File: src/rtl/pdp8_pkg.sv
// Shared PDP-8 datapath constants and bus-slicing helpers.
package pdp8_pkg;

    // Native machine word width.
    localparam int unsigned WORD_W = 12;

    // Index of the lowest bit of bus k in a flat, concatenated bus vector.
    function automatic int unsigned bus_lsb(input int unsigned k, input int unsigned w);
        return k * w;
    endfunction

endpackage

File: src/rtl/rise_detect.sv
// Strobe rising-edge detector: registers the strobe and flags a low-to-high change.
// A strobe that stays high is reported once. It re-arms only after a low sample.
module rise_detect (
    input  logic clk_i,
    input  logic rst_ni,
    input  logic strobe_i,
    output logic rise_o
);

    logic strobe_q;
    logic strobe_d;

    // The next state is the current strobe sample.
    always_comb begin
        strobe_d = strobe_i;
    end

    // Previous-sample register. Reset clears it, so a strobe already high at release fires.
    always_ff @(posedge clk_i or negedge rst_ni) begin
        if (!rst_ni) begin
            strobe_q <= 1'b0;
        end else begin
            strobe_q <= strobe_d;
        end
    end

    // The rise is combinational so the owning register can act on the same edge.
    always_comb begin
        rise_o = strobe_i & ~strobe_q;
    end

endmodule

File: src/rtl/multilatch_n.sv
// Clear/hold/latch datapath register with increment and NOUT output buses.
// Build option MULTILATCH_TRISTATE_EN: when defined, disabled buses float (z).
// When it is undefined, disabled buses drive 0 so they can be OR-combined.
module multilatch_n
    import pdp8_pkg::*;
#(
    parameter int unsigned       WIDTH     = WORD_W,
    parameter int unsigned       NOUT      = 2,
    parameter logic [WIDTH-1:0]  RESET_VAL = '0
) (
    input  logic                  CLK,
    input  logic                  RESET_N,
    input  logic [WIDTH-1:0]      in,
    input  logic                  clear,
    input  logic                  hold,
    input  logic                  latch,
    input  logic                  inc,
    input  logic [NOUT-1:0]       oe,
    output logic [NOUT*WIDTH-1:0] out,
    output logic [WIDTH-1:0]      data_o,
    output logic                  loaded,
    output logic                  carry
);

    logic [WIDTH-1:0] hold_q, hold_d;
    logic [WIDTH-1:0] data_q, data_d;
    logic             carry_q, carry_d;
    logic             loaded_q, loaded_d;
    logic [WIDTH-1:0] hold_val;
    logic             latch_rise;

    rise_detect u_latch_rise (
        .clk_i    (CLK),
        .rst_ni   (RESET_N),
        .strobe_i (latch),
        .rise_o   (latch_rise)
    );

    // The hold stage is transparent while hold is low.
    always_comb begin
        hold_val = hold ? hold_q : in;
    end

    // Hold stage tracks in, or is cleared or frozen while hold is high.
    always_comb begin
        hold_d = hold_q;
        if (!hold) begin
            hold_d = in;
        end else if (clear) begin
            hold_d = '0;
        end
    end

    // Data priority is clear, then load on the latch rise, then increment, then hold.
    always_comb begin
        data_d   = data_q;
        carry_d  = carry_q;
        loaded_d = latch_rise & ~clear;
        if (clear) begin
            data_d  = '0;
            carry_d = 1'b0;
        end else if (latch_rise) begin
            data_d  = hold_val;
            carry_d = 1'b0;
        end else if (inc) begin
            data_d = data_q + WIDTH'(1);
            if (&data_q) begin
                carry_d = 1'b1;
            end
        end
    end

    // State registers with asynchronous reset.
    always_ff @(posedge CLK or negedge RESET_N) begin
        if (!RESET_N) begin
            hold_q   <= RESET_VAL;
            data_q   <= RESET_VAL;
            carry_q  <= 1'b0;
            loaded_q <= 1'b0;
        end else begin
            hold_q   <= hold_d;
            data_q   <= data_d;
            carry_q  <= carry_d;
            loaded_q <= loaded_d;
        end
    end

    assign data_o = data_q;
    assign loaded = loaded_q;
    assign carry  = carry_q;

    // Per-bus output gating; the enables are not registered.
    for (genvar k = 0; k < NOUT; k++) begin : g_bus
        localparam int unsigned Lsb = bus_lsb(k, WIDTH);
`ifdef MULTILATCH_TRISTATE_EN
        assign out[Lsb +: WIDTH] = oe[k] ? data_q : {WIDTH{1'bz}};
`else
        assign out[Lsb +: WIDTH] = oe[k] ? data_q : {WIDTH{1'b0}};
`endif
    end

endmodule

File: config.mk
export PLATFORM = ihp-sg13g2
export DESIGN_NAME = multilatch_n
export DESIGN_NICKNAME = d
export VERILOG_FILES = /design/src/rtl/pdp8_pkg.sv /design/src/rtl/rise_detect.sv /design/src/rtl/multilatch_n.sv
export SDC_FILE = /design/constraint.sdc
export NUM_CORES = 1
export LEC_CHECK = 0
export BUFFER_PORTS_ARGS = -buffer_cell sg13g2_buf_2
export CORE_UTILIZATION = 47
export CTS_CLUSTER_DIAMETER = 200
export DETAILED_ROUTE_END_ITERATION = 6
export PLACE_DENSITY_LB_ADDON = 0.05
export SLEW_MARGIN = 20
export SYNTH_ARGS = -nofsm -noshare
export SYNTH_HDL_FRONTEND = slang
export SYNTH_SLANG_ARGS = --single-unit
File: constraint.sdc
create_clock -name CLK -period 2.66 [get_ports CLK]
set_clock_uncertainty 0.15 [all_clocks]
set_input_delay 0 -clock CLK [delete_from_list [all_inputs] [get_ports CLK]]
set_output_delay 0 -clock CLK [all_outputs]
set_load 0.005 [all_outputs]
==> results.yml, run 1 <==
detailed_routing:
  first_iter_violations: 67
  wire_per_inst_um: 24.0
  drt_pass1_iterations: 4
  via_count: 1447
  final_antenna_net_count: 0
  drc: 0
  via_per_inst: 5.83
  drt_wl_total_um: 5950
clocking:
  cts_root_buffer: "buf_4"
  cts.sinks: 27
  cts_tree: "built"
  numCtsBuffers: 5
  htree_levels: 2
  cts_buffer_depth: 2
  path_clk_slew_ns: 0.05
  cts_setup_buffers: 0
  ctsResizeCount: 0
  insertion_delay_ns: 0.20
floorplanning:
  die_h_um: 110
  start_util_pct: 49.6
  core.rowCount: 19
  io_pins: 58
  die_area_um2: 12200
  core_um2: 5380
  well_tap_count: 0
  dieWidth_um: 110
logic_synthesis:
  yosys-top-cells-area: "dfrbpq_1 (50%), and2_1 (8.5%), a21o_1 (6.7%)"
  synth_top_area_cell: "dfrbpq_1"
  synthDistinctLibCells: 20
  synth.cell_area_um2: 2670
  yosysSeqAreaShare_pct: 49.6
  yosys_warnings: 1
  synth.avg_cell_area_um2: 16.6
  syn_nets: 181
  yosysTopAreaCellShare_pct: 49.6
  synth_seq_cells: 27
  syn_inst: 161
global_routing:
  grt_pass1_vias: 1488
  metal2_usage_pct: 17.3
  use_metal4_pct: 0.0792
  grt_max_degree: 9
  gr-max-usage-layer: "Metal2"
  grt_use_metal3_pct: 11.3
  grt-ovfl-total: 0
  antenna_found_initial: 0
  grt_pass1_wl_um: 9550
  grtUsageTotal_pct: 6.98
power_and_ir_drop:
  p_sw_mw: 0.146
  powerDensity_nw_per_um2: 237
  finalPower_mw: 0.856
  swShare_pct: 17.0
  ir_drop_v: 0.00157
  cellLeakagePower_nw: 132
  power.internal_mw: 0.710
  pwr-share-comb_pct: 13.3
  seq_power_share_pct: 68.9
  clkPwrFrac_pct: 17.8
sta:
  setup_viol: 0
  final_hold_viol_count: 0
  timing.setup.tns_ns: 0
  rsz0062_at_grt: "no"
  worst_pin_slew_ns: 0.318
  fin_crit_ns: 1.44
  max_clock_freq_ghz: 0.692
  maxSlewViolCount: 0
  drv_fanout: 0
  slew_headroom_pct: 87.3
  min_period_over_period_pct: 54.3
  whs_ns: 0.0702
final_layout:
  ff_latch_area_um2: 1320
  instances_no_fill: 248
  drive_gt1_share_pct: 25.8
  area.growth.synth_to_final_pct: 35.6
  final_common_cell: "buf_2"
  stdcell_area_um2: 3620
  multi_input_area_um2: 1270
  layout_common_cells: "buf_2 (57), dfrbpq_1 (27), and2_1 (25), dlygate4sd3_1 (20), nor2b_1 (17)"
  final_nets: 269
  num_antenna_cells: 0
  nFillCells: 272
placement:
  dp_hpwl_um: 4580
  io_buffers: 57
  dp_cells: 222
  place_area_um2: 3220
  routabilityCongestion: 0.514
critical_path:
  path_max_fanout: 8
  worstPathRequired_ns: 2.59
  crit_path_end_kind: "register"
  reg2reg_setup_slack_ns: 1.22
  worst_setup_path_start_kind: "register"
  critPathKind: "reg -> reg"
  worstPathArrival_ns: 1.37
flow_run:
  max_cap_violations: 0
run_status:
  status: "complete, no violations"
min_path:
  min_path_type: "in -> out"
cell type report:
type | count | share of cell area, %
inverters | 2 | 0.301
multi-input cells | 123 | 35.1
flip-flops and latches | 27 | 36.5
clock buffers | 5 | 2.01
repair buffers | 90 | 25.9
clock inverters | 1 | 0.150
kinds of logic (layout without fill, tap and decap cells):
kind of cell / after synthesis / after routing / share of synthesized area (%)
AND/OR/NAND/NOR: 83 / 83 / 28.2
buffers and inverters: 11 / 98 / 2.86
flip-flops: 27 / 27 / 49.6
XOR/XNOR: 9 / 9 / 4.89
AO/OA/AOI/OAI: 31 / 31 / 14.5
power groups by stage:
stage	Clock, mW	Sequential (mW)	Combinational [mW]
after floorplan	0	0.595	0.0471
after global placement	0	0.595	0.0937
after detailed placement	0	0.597	0.0961
after CTS	0.156	0.590	0.114
after global routing	0.173	0.591	0.126
final	0.153	0.590	0.114
routing by layer:
| metal | routed length (um) | up-vias |
|---|---|---|
| Metal3 | 2840 | 28 |
| Metal1 | - | 750 |
| Metal4 | 105 | 0 |
| Metal5 | 0 | - |
| Metal2 | 3000 | 669 |
state kept, by name, summed over array words and instances, names as in the netlist:
signal	count
loaded	1
u_latch_rise.strobe_q	1
carry	1
hold_q	12
data_o	12
path summary, 6_finish.rpt:
kind                                       start                endpoint  cells after the start
max                        data_o[1]$_DFFE_PN0P_  data_o[11]$_DFFE_PN0P_                      4
min                                        oe[1]                 out[23]                      3
max reg2reg                data_o[1]$_DFFE_PN0P_  data_o[11]$_DFFE_PN0P_                      4
min reg2reg                    carry$_DFFE_PN0P_       carry$_DFFE_PN0P_                      2
max in group asynchronous                RESET_N   data_o[6]$_DFFE_PN0P_                      4
min in group asynchronous                RESET_N   hold_q[1]$_DFFE_PN0P_                      2
worst max-delay path, stage by stage, from the launching register on:
cell,delay (ns)
dfrbpq_1,0.26
nand4_1,0.33
nor4_1,0.31
xor2_1,0.16
a21o_1,0.12
cells in the mapped netlist:
cell and instances:
dfrbpq_1 27, nand2_1 13, a221oi_1 10, nor2_1 11, xor2_1 6, nor2b_1 17
nand2b_1 3, and2_1 25, xnor2_1 3, nand3_1 3, o21ai_1 1, nand4_1 3
nor4_1 1, nor4_2 2, buf_1 9, inv_1 2, and4_1 2, a21oi_1 6
a21o_1 14, nor3_1 3
metrics by stage:
| stage | util [%] | worst slack [ns] |
|---|---|---|
| final | 67.3 | 1.22 |
| after global routing | 67.3 | 1.11 |
| after CTS | 67.3 | 1.23 |
| after detailed placement | 59.8 | 1.24 |
| after global placement | 59.8 | 1.29 |
| after floorplan | - | 1.40 |
repair_timing:
| action | CTS | global route |
|---|---|---|
| hold endpoints to repair | 32 | 0 |
| endpoints found under the setup margin | 0 | 0 |
| hold buffers | 20 | 0 |
Power figures use the tool's default switching activity.
==> inputs of run 2 (changes only) <==
--- a/config.mk
+++ b/config.mk
@@ -6,7 +6,7 @@
 export NUM_CORES = 1
 export LEC_CHECK = 0
 export BUFFER_PORTS_ARGS = -buffer_cell sg13g2_buf_2
-export CORE_UTILIZATION = 47
+export CORE_UTILIZATION = 46
 export CTS_CLUSTER_DIAMETER = 200
 export DETAILED_ROUTE_END_ITERATION = 6
 export PLACE_DENSITY_LB_ADDON = 0.05
==> constraint.sdc (replaced) <==
create_clock -name CLK -period 1.3 [get_ports CLK]
set_clock_uncertainty 0.15 [all_clocks]
set_input_delay 0 -clock CLK [delete_from_list [all_inputs] [get_ports CLK]]
set_output_delay 0 -clock CLK [all_outputs]
set_load 0.005 [all_outputs]
==> results.yml, run 2 (same netlist as run 1, synthesis figures left out) <==
run_status:
  status: "complete, no violations"
clocking:
  path_clk_slew_ns: 0.05
  cts_tree: "built"
  htree_levels: 2
  cts.sinks: 27
  cts_root_buffer: "buf_4"
  cts_buffer_depth: 2
  numCtsBuffers: 5
  cts_setup_buffers: 0
  insertion_delay_ns: 0.19
detailed_routing:
  wire_per_inst_um: 23.3
  drt_wl_total_um: 5900
  final_antenna_net_count: 0
  first_iter_violations: 62
  via_per_inst: 5.77
  drc: 0
  drt_pass1_iterations: 4
  via_count: 1459
floorplanning:
  die_area_um2: 12400
  core_um2: 5450
  io_pins: 58
  die_h_um: 111
  dieWidth_um: 111
  core.rowCount: 19
  start_util_pct: 49.0
  well_tap_count: 0
global_routing:
  gr-max-usage-layer: "Metal2"
  use_metal4_pct: 0
  grtUsageTotal_pct: 6.78
  grt_use_metal3_pct: 11.3
  grt_max_degree: 9
  antenna_found_initial: 0
  grt_pass1_wl_um: 9480
  metal2_usage_pct: 16.5
  grt-ovfl-total: 0
  grt_pass1_vias: 1507
flow_run:
  max_cap_violations: 0
sta:
  max_clock_freq_ghz: 0.800
  setup_viol: 0
  drv_fanout: 0
  min_period_over_period_pct: 96.2
  final_hold_viol_count: 0
  fin_crit_ns: 1.25
  rsz0062_at_grt: "yes"
  setup_ws_ns: 0.0498
  maxSlewViolCount: 0
  worst_pin_slew_ns: 0.243
  slew_headroom_pct: 90.3
critical_path:
  crit_path_end_kind: "register"
  critPathKind: "reg -> reg"
  path_cells: "nand3_1 > nor4_2 > xnor2_1 > a221oi_1"
  slowest_stage: "nor4_2"
  worst_setup_path_start_kind: "register"
  worstPathArrival_ns: 1.16
  slowest_delay_ns: 0.28
  path_max_fanout: 5
  path_delay_family: "simple AND/OR/NAND/NOR gates"
  worstPathRequired_ns: 1.21
  path_buf_inv: 0
placement:
  dp_cells: 230
  routabilityCongestion: 0.472
  post-place-ws_ns: 0.0756
  place_area_um2: 3270
  io_buffers: 57
  dp_hpwl_um: 4630
final_layout:
  stdcell_area_um2: 3630
  final_nets: 274
  nFillCells: 270
  drive_gt1_share_pct: 25.7
  area.growth.synth_to_final_pct: 36.0
  final_common_cell: "buf_2"
  num_antenna_cells: 0
  final_util_pct: 66.7
  instances_no_fill: 253
  layout_common_cells: "buf_2 (58), dfrbpq_1 (27), and2_1 (25), buf_1 (20)"
power_and_ir_drop:
  cellLeakagePower_nw: 137
  ir_drop_v: 0.00558
  finalPower_mw: 1.76
  powerDensity_nw_per_um2: 483
min_path:
  min_path_type: "in -> out"
==> run 2: changes by cell type in the layout (fill, tap and decap cells not counted) <==
cell           change
buf_1              +7
dlygate4sd3_1      -3
buf_2              +1
==> run 2: timing repair <==
action,in CTS,in global routing
resized for setup,0,0
endpoints found under the setup margin,0,3
hold endpoints to repair,30,0
hold buffers,17,0
==> run 2: worst paths after layout <==
path | startpoint | endpoint | slack [ns] | cells past startpoint
worst min register to register | carry$_DFFE_PN0P_ | carry$_DFFE_PN0P_ | 0.14 | 2
worst max-delay path | data_o[7]$_DFFE_PN0P_ | data_o[9]$_DFFE_PN0P_ | 0.05 | 4
worst max register to register | data_o[7]$_DFFE_PN0P_ | data_o[9]$_DFFE_PN0P_ | 0.05 | 4
worst min-delay path | oe[1] | out[21] | 0.07 | 3
min in group asynchronous | RESET_N | hold_q[4]$_DFFE_PN0P_ | 0.23 | 2
max in group asynchronous | RESET_N | data_o[7]$_DFFE_PN0P_ | 0.47 | 3
==> run 2: stage by stage <==
stage	hold slack, ns	TNS, ns
floorplan	-0.118	0
global placement	-0.0480	0
detailed placement	-0.0448	0
CTS	0.0713	0
global route	0.0798	-0.0201
finish	0.0695	0
==> run 2: area by class of cell <==
class / instances / area, um^2 / share of cell area [%]
sequential: 27 / 1320 / 36.4
timing repair buffer: 95 / 949 / 26.1
multi-input combinational: 123 / 1270 / 35.0
inverter: 2 / 10.9 / 0.300
clock buffer: 5 / 72.6 / 2.00
clock inverter: 1 / 5.44 / 0.150
==> run 2: routing by layer <==
metal / part of all wire, % / vias to the layer above / wire, um
Metal3: 49 / 20 / 2890
Metal2: 50 / 679 / 2970
Metal5: 0 / - / 0
Metal1: - / 760 / -
Metal4: 0.71 / 0 / 42
==> run 2: tightest hold or removal path, delay by kind of cell <==
| family | cells | cell delay, ns |
|---|---|---|
| buffers and inverters | 2 | 0.15 |
| and+or+nand+nor | 1 | 0.07 |
==> run 2: report_power, final <==
group          switching [mW]  internal [mW]
Clock                   0.170          0.145
Combinational           0.111          0.132
Sequential             0.0217           1.18
==> inputs of run 3 (changes only) <==
--- a/config.mk
+++ b/config.mk
@@ -9,7 +9,9 @@
 export CORE_UTILIZATION = 46
 export CTS_CLUSTER_DIAMETER = 200
 export DETAILED_ROUTE_END_ITERATION = 6
+export GPL_TIMING_DRIVEN = 0
 export PLACE_DENSITY_LB_ADDON = 0.05
+export SETUP_SLACK_MARGIN = 0.4
 export SLEW_MARGIN = 20
 export SYNTH_ARGS = -nofsm -noshare
 export SYNTH_HDL_FRONTEND = slang
==> results.yml, run 3 (same netlist as run 1, synthesis figures left out) <==
detailed_routing:
  drc: 0
  first_iter_violations: 94
  drt_wl_total_um: 6740
  wire_per_inst_um: 24.5
  via_count: 1595
  route.metal3.wl_um: 3160
  drt_pass1_iterations: 5
  wl_metal4_um: 139
  wl_metal2_um: 3440
  via_per_inst: 5.80
  final_antenna_net_count: 0
  highest_layer: "Metal4"
critical_path:
  path_cells: "buf_8 > nand4_1 > buf_2 > buf_1 > buf_4 > nor3_1 > xnor2_1 > a221oi_1"
  r2r_end: "data_o[7]$_DFFE_PN0P_"
  slowest_stage: "dfrbpq_2"
  r2r_cells: 8
  crit_end: "data_o[7]$_DFFE_PN0P_"
  slowest_delay_ns: 0.20
  path_max_fanout: 4
  crit_path_end_kind: "register"
  worstPathRequired_ns: 1.20
  cp-startpoint: "data_o[0]$_DFFE_PN0P_"
  reg2reg_setup_slack_ns: 0.003
  critPathKind: "reg -> reg"
  timing.rr.start: "data_o[0]$_DFFE_PN0P_"
  worst_setup_path_start_kind: "register"
  worstPathArrival_ns: 1.20
clocking:
  cts.sinks: 27
  path_clk_slew_ns: 0.05
  cts_root_buffer: "buf_4"
  cts_buffer_depth: 2
  htree_levels: 2
  cts_tree: "built"
  numCtsBuffers: 5
  insertion_delay_ns: 0.20
power_and_ir_drop:
  finalPower_mw: 1.83
  ir_drop_v: 0.00696
  powerDensity_nw_per_um2: 465
  cellLeakagePower_nw: 122
sta:
  slew_headroom_pct: 89.7
  fin_crit_ns: 1.30
  min_period_over_period_pct: 99.7
  maxSlewViolCount: 0
  worst_pin_slew_ns: 0.258
  timing.setup.tns_ns: 0
  setup_viol: 0
  drv_fanout: 0
  max_clock_freq_ghz: 0.771
  final_hold_viol_count: 0
  rsz0062_at_grt: "yes"
floorplanning:
  core_um2: 5450
  io_pins: 58
  well_tap_count: 0
  start_util_pct: 49.0
  die_area_um2: 12400
  dieWidth_um: 111
  die_h_um: 111
  core.rowCount: 19
global_routing:
  grt-ovfl-total: 0
  grt_pass1_wl_um: 10300
  grtUsageTotal_pct: 7.42
  grt_pass1_vias: 1620
  grt_max_degree: 11
  antenna_found_initial: 0
final_layout:
  drive_gt1_share_pct: 31.6
  final_nets: 294
  instances_no_fill: 275
  layout_common_cells: "buf_2 (62), buf_1 (30), and2_1 (25), dfrbpq_1 (23), dlygate4sd3_1 (17)"
  area.growth.synth_to_final_pct: 47.9
  final_common_cell: "buf_2"
  nFillCells: 261
  num_antenna_cells: 0
  final_util_pct: 72.5
run_status:
  status: "complete, no violations"
flow_run:
  max_cap_violations: 0
placement:
  dp_cells: 229
  io_buffers: 56
  routabilityCongestion: 0.476
  dp_hpwl_um: 4830
min_path:
  min_path_type: "in -> reg"
## run 3: changes by cell type in the layout (fill, tap and decap cells not counted), moves of 2 or more
cell / previous run / this run
buf_1: 20 / 30
buf_2: 58 / 62
buf_4: 5 / 7
buf_8: 0 / 6
dfrbpq_1: 27 / 23
dfrbpq_2: 0 / 4
nand2_1: 13 / 11
nand2_2: 0 / 2
## run 3: through the flow
stage | hold slack (ns) | setup WS [ns] | area, um^2
6_report | 0.00433 | 0.00327 | 3950
3_3_place_gp | -0.0477 | -0.0472 | 3200
4_1_cts | 0.00231 | 0.0530 | 3880
2_1_floorplan | -0.118 | 0.0957 | 2690
5_1_grt | 0.00936 | -0.0774 | 3950
3_5_place_dp | -0.0466 | -0.209 | 3290
## run 3: worst min path at each step
| stage | start | endpoint | depth (start not counted) |
|---|---|---|---|
| after floorplan | latch | u_latch_rise.strobe_q$_DFF_PN0_ | 0 |
| after global placement | latch | u_latch_rise.strobe_q$_DFF_PN0_ | 1 |
| after detailed placement | latch | u_latch_rise.strobe_q$_DFF_PN0_ | 1 |
| after CTS | hold | data_o[1]$_DFFE_PN0P_ | 4 |
| after global routing | hold | hold_q[6]$_DFFE_PN0P_ | 3 |
| final | hold | hold_q[5]$_DFFE_PN0P_ | 3 |
## run 3: power breakdown
part / internal [mW] / switching, mW
clock: 0.162 / 0.181
combinational: 0.164 / 0.116
sequential: 1.18 / 0.0329
## run 3: per-layer routing
| layer | vias up | GRT usage, % |
|---|---|---|
| Metal5 | - | 0 |
| Metal4 | 0 | 0.156 |
| Metal3 | 30 | 12.1 |
| Metal2 | 761 | 18.2 |
| Metal1 | 804 | - |
## run 3: timing repair
item | 4_1_cts | 5_1_grt
endpoints found under the hold margin | 26 | 8
gates resized for setup | 16 | 7
setup buffers | 15 | 4
hold buffers | 17 | 1
setup endpoints to repair | 13 | 26
pin swaps | 8 | 7
## run 3: worst max-delay path: cells and delay by family, from the launching register on
kind	cells	cell delay, ns
buf+inv	4	0.34
simple gates	2	0.22
flops	1	0.20
compound gates	1	0.14
xor+xnor	1	0.10
## run 3: area by class of cell
cell class	count	area, um^2	area share (%)
sequential	27	1330	33.7
inverter	2	10.9	0.276
clock buffer	7	87.1	2.21
buffer	9	85.3	2.16
clock inverter	1	5.44	0.138
multi-input combinational	123	1300	33.0
timing repair buffer	106	1130	28.6
